==> src/rtl/mem_arbiter_if.sv <==
// Request/response bundle between two requesters, the arbiter and the data memory system.
// The master modport is the arbiter's view; slave is the environment's view.
interface mem_arbiter_if #(
  parameter int ADDR_W = 12,
  parameter int DATA_W = 32
);
  logic              r0_re;
  logic              r0_we;
  logic [ADDR_W-1:0] r0_addr;
  logic [DATA_W-1:0] r0_wdata;
  logic [DATA_W-1:0] r0_rdata;
  logic              r0_stall;

  logic              r1_re;
  logic              r1_we;
  logic [ADDR_W-1:0] r1_addr;
  logic [DATA_W-1:0] r1_wdata;
  logic [DATA_W-1:0] r1_rdata;
  logic              r1_stall;

  logic              m_re;
  logic              m_we;
  logic [ADDR_W-1:0] m_addr;
  logic [DATA_W-1:0] m_wdata;
  logic [DATA_W-1:0] m_rdata;
  logic              m_stall;

  modport master (
    input  r0_re, r0_we, r0_addr, r0_wdata,
    output r0_rdata, r0_stall,
    input  r1_re, r1_we, r1_addr, r1_wdata,
    output r1_rdata, r1_stall,
    output m_re, m_we, m_addr, m_wdata,
    input  m_rdata, m_stall
  );

  modport slave (
    output r0_re, r0_we, r0_addr, r0_wdata,
    input  r0_rdata, r0_stall,
    output r1_re, r1_we, r1_addr, r1_wdata,
    input  r1_rdata, r1_stall,
    input  m_re, m_we, m_addr, m_wdata,
    output m_rdata, m_stall
  );
endinterface

==> src/rtl/mem_arbiter.sv <==
// Two-port arbiter in front of a single data memory; fixed priority to port 0 by default,
// round-robin on simultaneous requests when ARB_ROUND_ROBIN_EN is defined.
//
// state | meaning
// IDLE  | no grant, memory side driven to zero
// G0    | requester 0 owns the memory port
// G1    | requester 1 owns the memory port
module mem_arbiter #(
  parameter int ADDR_W = 12,
  parameter int DATA_W = 32
) (
  input  logic          clk,
  input  logic          reset,
  mem_arbiter_if.master bus
);

  typedef enum logic [1:0] {IDLE, G0, G1} state_t;

  state_t state;
  state_t state_next;
  state_t pick;

  logic req0;
  logic req1;
  logic done;

  logic [ADDR_W-1:0] addr_sel;
  logic [DATA_W-1:0] wdata_sel;

  assign req0 = bus.r0_re | bus.r0_we;
  assign req1 = bus.r1_re | bus.r1_we;
  assign done = ~bus.m_stall;

`ifdef ARB_ROUND_ROBIN_EN
  // Pointer remembers the port granted most recently; ties go to the other one.
  logic last_grant;

  always_ff @(posedge clk) begin
    if (!reset) begin
      last_grant <= 1'b1;
    end else if (state_next == G0) begin
      last_grant <= 1'b0;
    end else if (state_next == G1) begin
      last_grant <= 1'b1;
    end
  end

  assign pick = last_grant ? G0 : G1;
`else
  assign pick = G0;
`endif

  always_ff @(posedge clk) begin
    if (!reset) begin
      state <= IDLE;
    end else begin
      state <= state_next;
    end
  end

  always_comb begin
    state_next = state;
    case (state)
      IDLE: begin
        if (req0 && req1) begin
          state_next = pick;
        end else if (req0) begin
          state_next = G0;
        end else if (req1) begin
          state_next = G1;
        end
      end
      G0: begin
        // A pending peer takes over directly; otherwise the owner keeps the port.
        if (!req0) begin
          state_next = IDLE;
        end else if (done) begin
          state_next = req1 ? G1 : G0;
        end
      end
      G1: begin
        if (!req1) begin
          state_next = IDLE;
        end else if (done) begin
          state_next = req0 ? G0 : G1;
        end
      end
      default: state_next = IDLE;
    endcase
  end

  assign addr_sel  = (state == G1) ? bus.r1_addr  : bus.r0_addr;
  assign wdata_sel = (state == G1) ? bus.r1_wdata : bus.r0_wdata;

  always_comb begin
    bus.m_re     = 1'b0;
    bus.m_we     = 1'b0;
    bus.m_addr   = '0;
    bus.m_wdata  = '0;
    bus.r0_rdata = '0;
    bus.r1_rdata = '0;
    case (state)
      G0: begin
        bus.m_re     = bus.r0_re & ~bus.r0_we;
        bus.m_we     = bus.r0_we;
        bus.m_addr   = addr_sel;
        bus.m_wdata  = wdata_sel;
        bus.r0_rdata = bus.m_rdata;
      end
      G1: begin
        bus.m_re     = bus.r1_re & ~bus.r1_we;
        bus.m_we     = bus.r1_we;
        bus.m_addr   = addr_sel;
        bus.m_wdata  = wdata_sel;
        bus.r1_rdata = bus.m_rdata;
      end
      default: ;
    endcase
  end

  assign bus.r0_stall = req0 & ~((state == G0) & done);
  assign bus.r1_stall = req1 & ~((state == G1) & done);

endmodule

==> src/flat_wrapper.sv <==
// flat-port wrapper written by rule: the top's interface ports become plain ports
module mem_arbiter_flat 
#(
  parameter int ADDR_W = 12,
  parameter int DATA_W = 32
)
  (clk, reset, bus_r0_re, bus_r0_we, bus_r0_addr, bus_r0_wdata, bus_r0_rdata, bus_r0_stall, bus_r1_re, bus_r1_we, bus_r1_addr, bus_r1_wdata, bus_r1_rdata, bus_r1_stall, bus_m_re, bus_m_we, bus_m_addr, bus_m_wdata, bus_m_rdata, bus_m_stall);
  mem_arbiter_if #(.ADDR_W(ADDR_W), .DATA_W(DATA_W)) bus_i ();
  input  logic clk;
  input  logic reset;
  input wire logic [$bits(bus_i.r0_re)-1:0] bus_r0_re;
  input wire logic [$bits(bus_i.r0_we)-1:0] bus_r0_we;
  input wire logic [$bits(bus_i.r0_addr)-1:0] bus_r0_addr;
  input wire logic [$bits(bus_i.r0_wdata)-1:0] bus_r0_wdata;
  output wire logic [$bits(bus_i.r0_rdata)-1:0] bus_r0_rdata;
  output wire logic [$bits(bus_i.r0_stall)-1:0] bus_r0_stall;
  input wire logic [$bits(bus_i.r1_re)-1:0] bus_r1_re;
  input wire logic [$bits(bus_i.r1_we)-1:0] bus_r1_we;
  input wire logic [$bits(bus_i.r1_addr)-1:0] bus_r1_addr;
  input wire logic [$bits(bus_i.r1_wdata)-1:0] bus_r1_wdata;
  output wire logic [$bits(bus_i.r1_rdata)-1:0] bus_r1_rdata;
  output wire logic [$bits(bus_i.r1_stall)-1:0] bus_r1_stall;
  output wire logic [$bits(bus_i.m_re)-1:0] bus_m_re;
  output wire logic [$bits(bus_i.m_we)-1:0] bus_m_we;
  output wire logic [$bits(bus_i.m_addr)-1:0] bus_m_addr;
  output wire logic [$bits(bus_i.m_wdata)-1:0] bus_m_wdata;
  input wire logic [$bits(bus_i.m_rdata)-1:0] bus_m_rdata;
  input wire logic [$bits(bus_i.m_stall)-1:0] bus_m_stall;
  assign bus_i.r0_re = bus_r0_re;
  assign bus_i.r0_we = bus_r0_we;
  assign bus_i.r0_addr = bus_r0_addr;
  assign bus_i.r0_wdata = bus_r0_wdata;
  assign bus_r0_rdata = bus_i.r0_rdata;
  assign bus_r0_stall = bus_i.r0_stall;
  assign bus_i.r1_re = bus_r1_re;
  assign bus_i.r1_we = bus_r1_we;
  assign bus_i.r1_addr = bus_r1_addr;
  assign bus_i.r1_wdata = bus_r1_wdata;
  assign bus_r1_rdata = bus_i.r1_rdata;
  assign bus_r1_stall = bus_i.r1_stall;
  assign bus_m_re = bus_i.m_re;
  assign bus_m_we = bus_i.m_we;
  assign bus_m_addr = bus_i.m_addr;
  assign bus_m_wdata = bus_i.m_wdata;
  assign bus_i.m_rdata = bus_m_rdata;
  assign bus_i.m_stall = bus_m_stall;
  mem_arbiter #(.ADDR_W(ADDR_W), .DATA_W(DATA_W)) u_core (.clk(clk), .reset(reset), .bus(bus_i));
endmodule
==> config.mk <==
export PLATFORM = asap7
export DESIGN_NAME = mem_arbiter_flat
export DESIGN_NICKNAME = d
export VERILOG_FILES = /design/src/rtl/mem_arbiter_if.sv /design/src/rtl/mem_arbiter.sv /design/src/flat_wrapper.sv
export SDC_FILE = /design/constraint.sdc
export NUM_CORES = 1
export LEC_CHECK = 0
export BUFFER_PORTS_ARGS = -buffer_cell BUFx3_ASAP7_75t_R
export CAP_MARGIN = 0
export CORE_ASPECT_RATIO = 0.8
export CORE_UTILIZATION = 26
export CORNER = BC
export CTS_CLUSTER_DIAMETER = 40
export DETAILED_ROUTE_END_ITERATION = 7
export PLACE_DENSITY = 0.88
export REMOVE_ABC_BUFFERS = 1
export SLEW_MARGIN = 5
export SYNTH_ARGS = -nofsm -noshare
export SYNTH_HDL_FRONTEND = slang
export SYNTH_SLANG_ARGS = --single-unit
==> constraint.sdc <==
# times in ps, capacitances in fF
create_clock -name clk -period 130 [get_ports clk]
set_input_delay 13 -clock clk [delete_from_list [all_inputs] [get_ports clk]]
set_output_delay 13 -clock clk [all_outputs]
set_load 1 [all_outputs]
==> flow_metrics.env, run 1 <==
export IMPL_status="finished with violations"
export IMPL_violations="setup timing"
export IMPL_grt_util_m2_pct=19.6
export IMPL_nNetsFinal=520
export IMPL_power_density_nw_per_um2=13100
export IMPL_worstHoldStart="reset"
export IMPL_place_hpwl_um=826
export IMPL_drc_errors=0
export IMPL_crit_family="flip-flops"
export IMPL_cts_max_level=1
export IMPL_grt_max_degree=34
export IMPL_r2r_end="u_core.state[1]"
export IMPL_seq_area_frac_synth_pct=3.56
export IMPL_crit_path_max_incr_delay_ps=48
export IMPL_clkLatencyLatePin_ps=24
export IMPL_die_w_um=10.9
export IMPL_fin_skew_ps=0.497
export IMPL_rr_worst_depth=4
export IMPL_drv_cap=0
export IMPL_core_area_um2=61.8
export IMPL_via_per_inst=6.43
export IMPL_worstHoldEndpoint="u_core.state[1]"
export IMPL_cp_slowest_cell="DFFHQNx2"
export IMPL_worst_slew_pin_slew_ps=58.0
export IMPL_synthCells=155
export IMPL_path_max_fanout=10
export IMPL_netlist_area_um2=16.4
export IMPL_finalHoldViolations=0
export IMPL_reg2reg_from="u_core.state[0]"
export IMPL_grt_overflow=0
export IMPL_final_cell_mix="243 x BUFx3, 65 x AND3x1, 23 x AO22x2"
export IMPL_layout_commonest_cell="BUFx3"
export IMPL_crit_path_cell_trace="INVx4 -> AND2x4 -> BUFx6f -> AO22x1 -> BUFx3"
export IMPL_grt_use_total_pct=11.3
export IMPL_cts_buffers=3
export IMPL_drtAntennaViolNets=0
export IMPL_area_delta_synth_final_pct=141
export IMPL_path_class="reg -> out"
export IMPL_largest_register="u_core.state"
export IMPL_grtUsagem4_pct=11.9
export IMPL_num_rows=26
export IMPL_drtIter0Drc=77
export IMPL_irDropWorstVdd_mv=3.38
export IMPL_n_fill_cell=343
export IMPL_grt_pass1_vias=2798
export IMPL_critPathLaunchType="register"
export IMPL_total_leakage_power_nw=29.8
export IMPL_initial_core_util_pct=26.5
export IMPL_whs_path_depth=2
export IMPL_reg_largest_list="u_core.state (2)"
export IMPL_cts_sinks=2
export IMPL_drtPass1Iterations=3
export IMPL_worst_ep_arrival_time_ps=155
export IMPL_largest_reg_flops=2
export IMPL_yosys_cell_types_count=19
export IMPL_die_area_um2=99.0
export IMPL_hold_path_class="in -> reg"
export IMPL_cts_tree="done"
export IMPL_syn_avg_cell_area_um2=0.106
export IMPL_use_m3_pct=19.1
export IMPL_ys_top_cells_by_area="AND3x1 35%, AO22x1 30%, BUFx2 6.7%"
export IMPL_top_usage_layer="M2"
export IMPL_diodes=0
export IMPL_ios=239
export IMPL_routedWlPerCell_um=2.19
export IMPL_cp_required_ps=117
export IMPL_cts_hold_buf=0
export IMPL_postLayoutSetupSlackWorst_ps=-38.0
export IMPL_layout_drive_gt1_share_pct=76.0
export IMPL_die_h_um=9.10
export IMPL_yosysTopAreaCellShare_pct=34.7
export IMPL_synth_seq_cells=2
export IMPL_slew_violations=0
export IMPL_rrSetupSlack_ps=5
export IMPL_rsz0062_at_grt="yes"
export IMPL_drt_total_wl_um=971
export IMPL_max_freq_mhz=5950
export IMPL_path_clk_slew_ps=5
export IMPL_slew_headroom_pct=81.9
export IMPL_cts_root_buf="BUFx2"
export IMPL_vias=2848
export IMPL_whs_ps=1.79
export IMPL_cts_buffer_depth=2
export IMPL_path_buf_inv=3
export IMPL_end_kind="primary output"
export IMPL_portBuffers=238
export IMPL_finalSetupViolCount=112
export IMPL_finalCritPeriodShare_pct=129
export IMPL_utilization_pct=63.9
export IMPL_synth_top_area_cell="AND3x1"
export IMPL_grt_pass1_wl_um=1400
export IMPL_fin_crit_ps=168
export IMPL_gp_congestion=0.609
export IMPL_yosysWarnings=1
## timing repair
action	CTS	global route
setup buffers	1	0
cloned	3	2
pin swaps	0	4
resized for setup	9	21
setup endpoints to repair	112	112
hold endpoints to repair	0	0
## through the flow
step	cell area [um^2]	total power, mW	std cells	TNS [ps]	setup WS, ps
global placement	38.0	0.443	434	-767	-10.2
finish	39.5	0.518	443	-3712	-38.0
global route	39.5	0.536	443	-4093	-41.4
CTS	38.9	0.506	441	-3610	-36.5
detailed placement	38.0	0.446	434	-889	-12.6
floorplan	14.0	0.166	131	-8486	-110
## worst register-to-register path: stages, from the launching register on
cell and delay, ps:
DFFHQNx2 48, INVx4 10, AND2x2 18, AO32x1 18, AND3x2 20
## how the worst max path moves through the flow
stage / start / endpoint / depth (start not counted)
final: u_core.state[0] / bus_m_wdata[17] / 5
after detailed placement: u_core.state[0] / bus_m_addr[2] / 5
after global placement: u_core.state[0] / bus_m_addr[2] / 5
after floorplan: u_core.state[0] / u_core.state[1] / 4
after CTS: u_core.state[1] / bus_m_re / 5
after global routing: u_core.state[0] / bus_m_wdata[1] / 5
## logic make-up (layout without fill, tap and decap cells)
group           Yosys count  after routing  share of synthesized area (%)
buf+inv                  31            266                           16.6
compound gates           52             52                           41.6
simple gates             70             71                           38.2
flops                     2              2                           3.56
## layer usage
layer / share of wire [%] / wire (um)
M7: 0 / 0
M2: 30 / 292
M3: 38 / 373
M4: 22 / 217
M6: 0 / 0
M5: 9.1 / 88
## synth_stat cells
cell,instances
AND3x1,65
AO22x1,38
BUFx2,15
AO22x2,7
BUFx6f,7
INVx1,5
AND2x4,2
BUFx4f,2
DFFHQNx1,2
OA21x2,2
OR2x2,2
AND3x2,1
AO32x1,1
AO33x2,1
AOI21x1,1
INVx3,1
INVx4,1
OA211x2,1
OAI21x1,1
## final cells by class
class	instances	area [um^2]	share of cell area [%]
multi-input combinational	123	13.4	33.9
sequential	2	0.612	1.55
clock buffer	3	0.219	0.554
tap	52	1.52	3.84
inverter	7	0.394	0.997
timing repair buffer	256	23.4	59.1
## power breakdown
part	switching, mW	internal (mW)	leakage, nW
sequential	0.00309	0.0263	0.404
clock	0.0126	0.0301	0.130
combinational	0.156	0.290	29.3
total	0.172	0.346	29.8
Power figures use the tool's default switching activity.
==> run 2: changes to the inputs <==
--- a/config.mk
+++ b/config.mk
@@ -18,3 +18,4 @@
 export SYNTH_ARGS = -nofsm -noshare
 export SYNTH_HDL_FRONTEND = slang
 export SYNTH_SLANG_ARGS = --single-unit
+export TNS_END_PERCENT = 5
==> constraint.sdc (replaced) <==
# times in ps, capacitances in fF
create_clock -name clk -period 130 [get_ports clk]
set_input_delay 26 -clock clk [delete_from_list [all_inputs] [get_ports clk]]
set_output_delay 26 -clock clk [all_outputs]
set_load 1 [all_outputs]
==> flow_metrics.env, run 2 (synthesis gave the netlist of run 1 again) <==
export IMPL_status="finished with violations"
export IMPL_violations="setup timing"
export IMPL_irDropWorstVdd_mv=3.63
export IMPL_die_w_um=10.9
export IMPL_p_comb_share_pct=85.5
export IMPL_reg2reg_from="u_core.state[0]"
export IMPL_finalSetupViolCount=114
export IMPL_portBuffers=238
export IMPL_final_cells=438
export IMPL_drc_errors=0
export IMPL_cts_root_buf="BUFx2"
export IMPL_drt_total_wl_um=922
export IMPL_nNetsFinal=515
export IMPL_layout_drive_gt1_share_pct=73.8
export IMPL_cts_tree="done"
export IMPL_grt_max_degree=34
export IMPL_layout_commonest_cell="BUFx3"
export IMPL_power_density_nw_per_um2=13000
export IMPL_grt_pass1_vias=2714
export IMPL_critPathLaunchType="register"
export IMPL_fin_setup_tns_ps=-5002
export IMPL_finalHoldViolations=0
export IMPL_grt_use_total_pct=10.8
export IMPL_reg_largest_list="u_core.state (2)"
export IMPL_die_h_um=9.10
export IMPL_routedWlPerCell_um=2.11
export IMPL_max_freq_mhz=5500
export IMPL_rsz0062_at_grt="yes"
export IMPL_final_cell_mix="243 x BUFx3, 65 x AND3x1, 29 x AO22x1"
export IMPL_grt_pass1_wl_um=1350
export IMPL_rrSetupSlack_ps=-2
export IMPL_worstHoldStart="reset"
export IMPL_diodes=0
export IMPL_ios=239
export IMPL_initial_core_util_pct=26.5
export IMPL_fin_skew_ps=0.873
export IMPL_postLayoutSetupSlackWorst_ps=-51.9
export IMPL_cts_buffer_depth=2
export IMPL_place_area_um2=38.0
export IMPL_setup_worst_path_start="u_core.state[0]"
export IMPL_cp_endpoint="bus_m_addr[8]"
export IMPL_power_switching_uw=167
export IMPL_finalCritPeriodShare_pct=140
export IMPL_preCtsSetupSlack_ps=-25.4
export IMPL_vias=2709
export IMPL_power_frac_seq_pct=5.8
export IMPL_cts_sinks=2
export IMPL_cp_required_ps=104
export IMPL_drtIter0Drc=102
export IMPL_slew_headroom_pct=82.8
export IMPL_total_leakage_power_nw=29.2
export IMPL_path_class="reg -> out"
export IMPL_largest_register="u_core.state"
export IMPL_rr_worst_depth=4
export IMPL_dp_cells=434
export IMPL_path_max_fanout=22
export IMPL_cts_buffers=3
export IMPL_drtAntennaViolNets=0
export IMPL_fin_crit_ps=182
export IMPL_area_delta_synth_final_pct=137
export IMPL_end_kind="primary output"
export IMPL_die_area_um2=99.0
export IMPL_num_rows=26
export IMPL_grt_overflow=0
export IMPL_finish_instance_area_um2=38.9
export IMPL_cts_max_level=1
export IMPL_hold_path_class="in -> reg"
export IMPL_slew_violations=0
export IMPL_drtPass1Iterations=4
export IMPL_drv_cap=0
export IMPL_intPower_uw=336
export IMPL_gp_congestion=0.609
export IMPL_worst_slew_pin_slew_ps=54.9
export IMPL_n_fill_cell=336
export IMPL_r2r_end="u_core.state[1]"
export IMPL_path_clk_slew_ps=6
export IMPL_whs_path_depth=2
export IMPL_clkLatencyLatePin_ps=24
export IMPL_largest_reg_flops=2
export IMPL_core_area_um2=61.8
export IMPL_via_per_inst=6.18
export IMPL_worst_ep_arrival_time_ps=156
export IMPL_place_hpwl_um=797
export IMPL_switching_share_pct=33.2
export IMPL_pwr_share_clk_pct=8.7
## run 2: changes by cell type in the layout (fill, tap and decap cells not counted), sizes merged
cell / previous run / this run
AND2: 3 / 2
BUF: 259 / 255
## run 2: through the flow
step	utilization (%)	total power, mW	hold WS (ps)
floorplan	-	0.166	26.2
global placement	61.5	0.443	38.8
detailed placement	61.5	0.445	38.6
CTS	62.6	0.501	14.4
global route	62.9	0.523	14.2
finish	62.9	0.504	14.7
## run 2: worst max-delay path, cell delays in order (launching register included)
cell and delay (ps):
DFFHQNx2 48, INVx4 9, AND2x4 19, BUFx12f 17, AO22x1 20, BUFx3 13
## run 2: routing by layer
layer	track usage, %	vias up	wire length (um)
M5	7.10	0	106
M7	0	-	0
M1	-	1065	-
M3	16.5	305	323
M4	11.5	97	217
M2	19.2	1242	275
M6	0	0	0
## run 2: worst min-delay path by stage
stage / slack, ps / end
final: 15 / u_core.state[1]
after global routing: 14 / u_core.state[1]
after CTS: 14 / u_core.state[1]
after floorplan: 26 / u_core.state[1]
after detailed placement: 39 / u_core.state[1]
after global placement: 39 / u_core.state[1]
## run 2: area by class of cell
type                    instances  area (um^2)  share of cell area (%)
repair buffers                252         22.9                    59.0
multi-input cells             122         13.2                    34.0
well taps                      52         1.52                    3.90
flip-flops and latches          2        0.612                    1.58
inverters                       7        0.394                    1.01
clock buffers                   3        0.219                   0.563
## run 2: repair_timing
action	in CTS	in global routing
hold buffers	0	0
setup endpoints to repair	114	114
setup buffers	1	0
resized for setup	9	9
pin swaps	7	15
## run 2: power groups by stage
| stage | clock network (mW) | logic (mW) | registers [mW] |
|---|---|---|---|
| floorplan | 0 | 0.125 | 0.0417 |
| global placement | 0 | 0.414 | 0.0289 |
| detailed placement | 0 | 0.416 | 0.0291 |
| CTS | 0.0446 | 0.427 | 0.0292 |
| global route | 0.0476 | 0.446 | 0.0294 |
| finish | 0.0440 | 0.430 | 0.0292 |
==> run 3: changes to the inputs <==
--- a/config.mk
+++ b/config.mk
@@ -7,12 +7,14 @@
 export LEC_CHECK = 0
 export BUFFER_PORTS_ARGS = -buffer_cell BUFx3_ASAP7_75t_R
 export CAP_MARGIN = 0
+export CELL_PAD_IN_SITES_DETAIL_PLACEMENT = 0
+export CELL_PAD_IN_SITES_GLOBAL_PLACEMENT = 2
 export CORE_ASPECT_RATIO = 0.8
-export CORE_UTILIZATION = 26
+export CORE_UTILIZATION = 10
 export CORNER = BC
 export CTS_CLUSTER_DIAMETER = 40
 export DETAILED_ROUTE_END_ITERATION = 7
-export PLACE_DENSITY = 0.88
+export PLACE_DENSITY = 0.84
 export REMOVE_ABC_BUFFERS = 1
 export SLEW_MARGIN = 5
 export SYNTH_ARGS = -nofsm -noshare
==> flow_metrics.env, run 3 (synthesis gave the netlist of run 1 again) <==
export IMPL_cp_required_ps=104
export IMPL_use_m3_pct=8.76
export IMPL_die_h_um=13.5
export IMPL_whs_ps=8.07
export IMPL_end_kind="primary output"
export IMPL_die_area_um2=219
export IMPL_drt_total_wl_um=1040
export IMPL_critPathLaunchType="register"
export IMPL_num_rows=42
export IMPL_finalHoldViolations=0
export IMPL_drtIter0Drc=33
export IMPL_layout_commonest_cell="BUFx3"
export IMPL_preCtsSetupSlack_ps=-37.9
export IMPL_cts_buffer_depth=2
export IMPL_irDropWorstVdd_mv=1.88
export IMPL_path_buf_inv=2
export IMPL_ios=239
export IMPL_fin_skew_ps=0.286
export IMPL_routedWlPerCell_um=2.16
export IMPL_gp_congestion=0.579
export IMPL_initial_core_util_pct=10.1
export IMPL_layout_drive_gt1_share_pct=72.2
export IMPL_crit_path_cell_trace="BUFx3 -> AND3x1 -> BUFx3"
export IMPL_clkLatencyLatePin_ps=32
export IMPL_cts_root_buf="BUFx4"
export IMPL_crit_path_max_incr_delay_ps=51
export IMPL_status="finished with violations"
export IMPL_n_fill_cell=682
export IMPL_top_usage_layer="M2"
export IMPL_utilization_pct=25.4
export IMPL_finalPower_uw=543
export IMPL_finalSetupViolCount=114
export IMPL_drtAntennaViolNets=0
export IMPL_postLayoutSetupSlackWorst_ps=-61.0
export IMPL_worst_slew_pin_slew_ps=59.9
export IMPL_crit_family="flip-flops"
export IMPL_largest_register="u_core.state"
export IMPL_drv_cap=0
export IMPL_grt_max_degree=34
export IMPL_grt_util_m2_pct=10.9
export IMPL_rsz0062_at_grt="yes"
export IMPL_place_hpwl_um=815
export IMPL_grt_use_total_pct=5.45
export IMPL_grt_pass1_wl_um=1520
export IMPL_drtPass1Iterations=4
export IMPL_total_leakage_power_nw=30.4
export IMPL_cts_max_level=1
export IMPL_grtUsagem4_pct=5.73
export IMPL_via_per_inst=5.80
export IMPL_core_area_um2=162
export IMPL_cp_slowest_cell="DFFHQNx2"
export IMPL_cts_tree="done"
export IMPL_max_freq_mhz=5240
export IMPL_crit_path_frequent_cell="BUFx3"
export IMPL_die_w_um=16.3
export IMPL_path_clk_slew_ps=7
export IMPL_grt_pass1_vias=2889
export IMPL_cts_buffers=3
export IMPL_power_density_nw_per_um2=13200
export IMPL_path_class="reg -> out"
export IMPL_portBuffers=238
export IMPL_final_cells=479
export IMPL_hold_path_class="in -> reg"
export IMPL_final_cell_mix="243 x BUFx3, 65 x AND3x1, 38 x AO22x1"
export IMPL_cts_sinks=2
export IMPL_fin_crit_ps=191
export IMPL_finalCritPeriodShare_pct=147
export IMPL_slew_headroom_pct=81.3
export IMPL_cts_hold_buf=0
export IMPL_worst_ep_arrival_time_ps=165
export IMPL_reg_largest_list="u_core.state (2)"
export IMPL_path_max_fanout=28
export IMPL_largest_reg_flops=2
export IMPL_diodes=0
export IMPL_dp_cells=464
export IMPL_violations="setup timing"
export IMPL_drc_errors=0
export IMPL_slew_violations=0
export IMPL_grt_overflow=0
export IMPL_vias=2776
export IMPL_nNetsFinal=524
export IMPL_area_delta_synth_final_pct=150
==> run 3: cell types whose count changed in the layout (fill, tap and decap cells not counted), sizes merged <==
cell	previous run	this run
AND2	2	8
BUF	255	258
==> run 3: layer usage <==
layer / share of wire [%] / routed length, um
M7: 0 / 0
M6: 0 / 0
M5: 5.1 / 53
M4: 24 / 249
M3: 35 / 367
M2: 35 / 365
==> run 3: area by class of cell <==
type,count,area (um^2),share of cell area (%)
multi-input cells,128,14.1,34.3
inverters,7,0.394,0.960
clock buffers,3,0.306,0.747
well taps,84,2.45,5.97
flip-flops and latches,2,0.612,1.49
repair buffers,255,23.2,56.5
==> run 3: final timing paths <==
| path | slack [ps] | cells past startpoint | from | endpoint |
|---|---|---|---|---|
| hold reg to reg | 97 | 4 | u_core.state[1] | u_core.state[1] |
| hold / removal | 8 | 2 | reset | u_core.state[1] |
| setup reg to reg | -14 | 4 | u_core.state[0] | u_core.state[1] |
| setup / recovery | -61 | 3 | u_core.state[0] | bus_r1_rdata[18] |
==> run 3: worst reg2reg max path, stage by stage, from the launching register on <==
cell	delay (ps)
DFFHQNx2	52
INVx4	13
AND2x6	26
AO32x1	25
AND3x2	20
==> run 3: repair_timing <==
action / CTS / global route
setup buffers: 5 / 0
resized for setup: 25 / 4
gates cloned: 7 / 0
setup endpoints to repair: 114 / 114
pin swaps: 3 / 3
==> run 3: power breakdown <==
group	leakage, nW	total (mW)	internal, mW	switching, mW
Clock	0.228	0.0665	0.0544	0.0121
Sequential	0.404	0.0300	0.0262	0.00380
Combinational	29.8	0.446	0.289	0.157
==> run 3: metrics by stage <==
stage          area, um^2  TNS, ps
2_1_floorplan        14.0    -9942
3_3_place_gp         38.4    -2914
3_5_place_dp         38.4    -2972
4_1_cts              40.8    -6470
5_1_grt              41.0    -6995
6_report             41.0    -6438
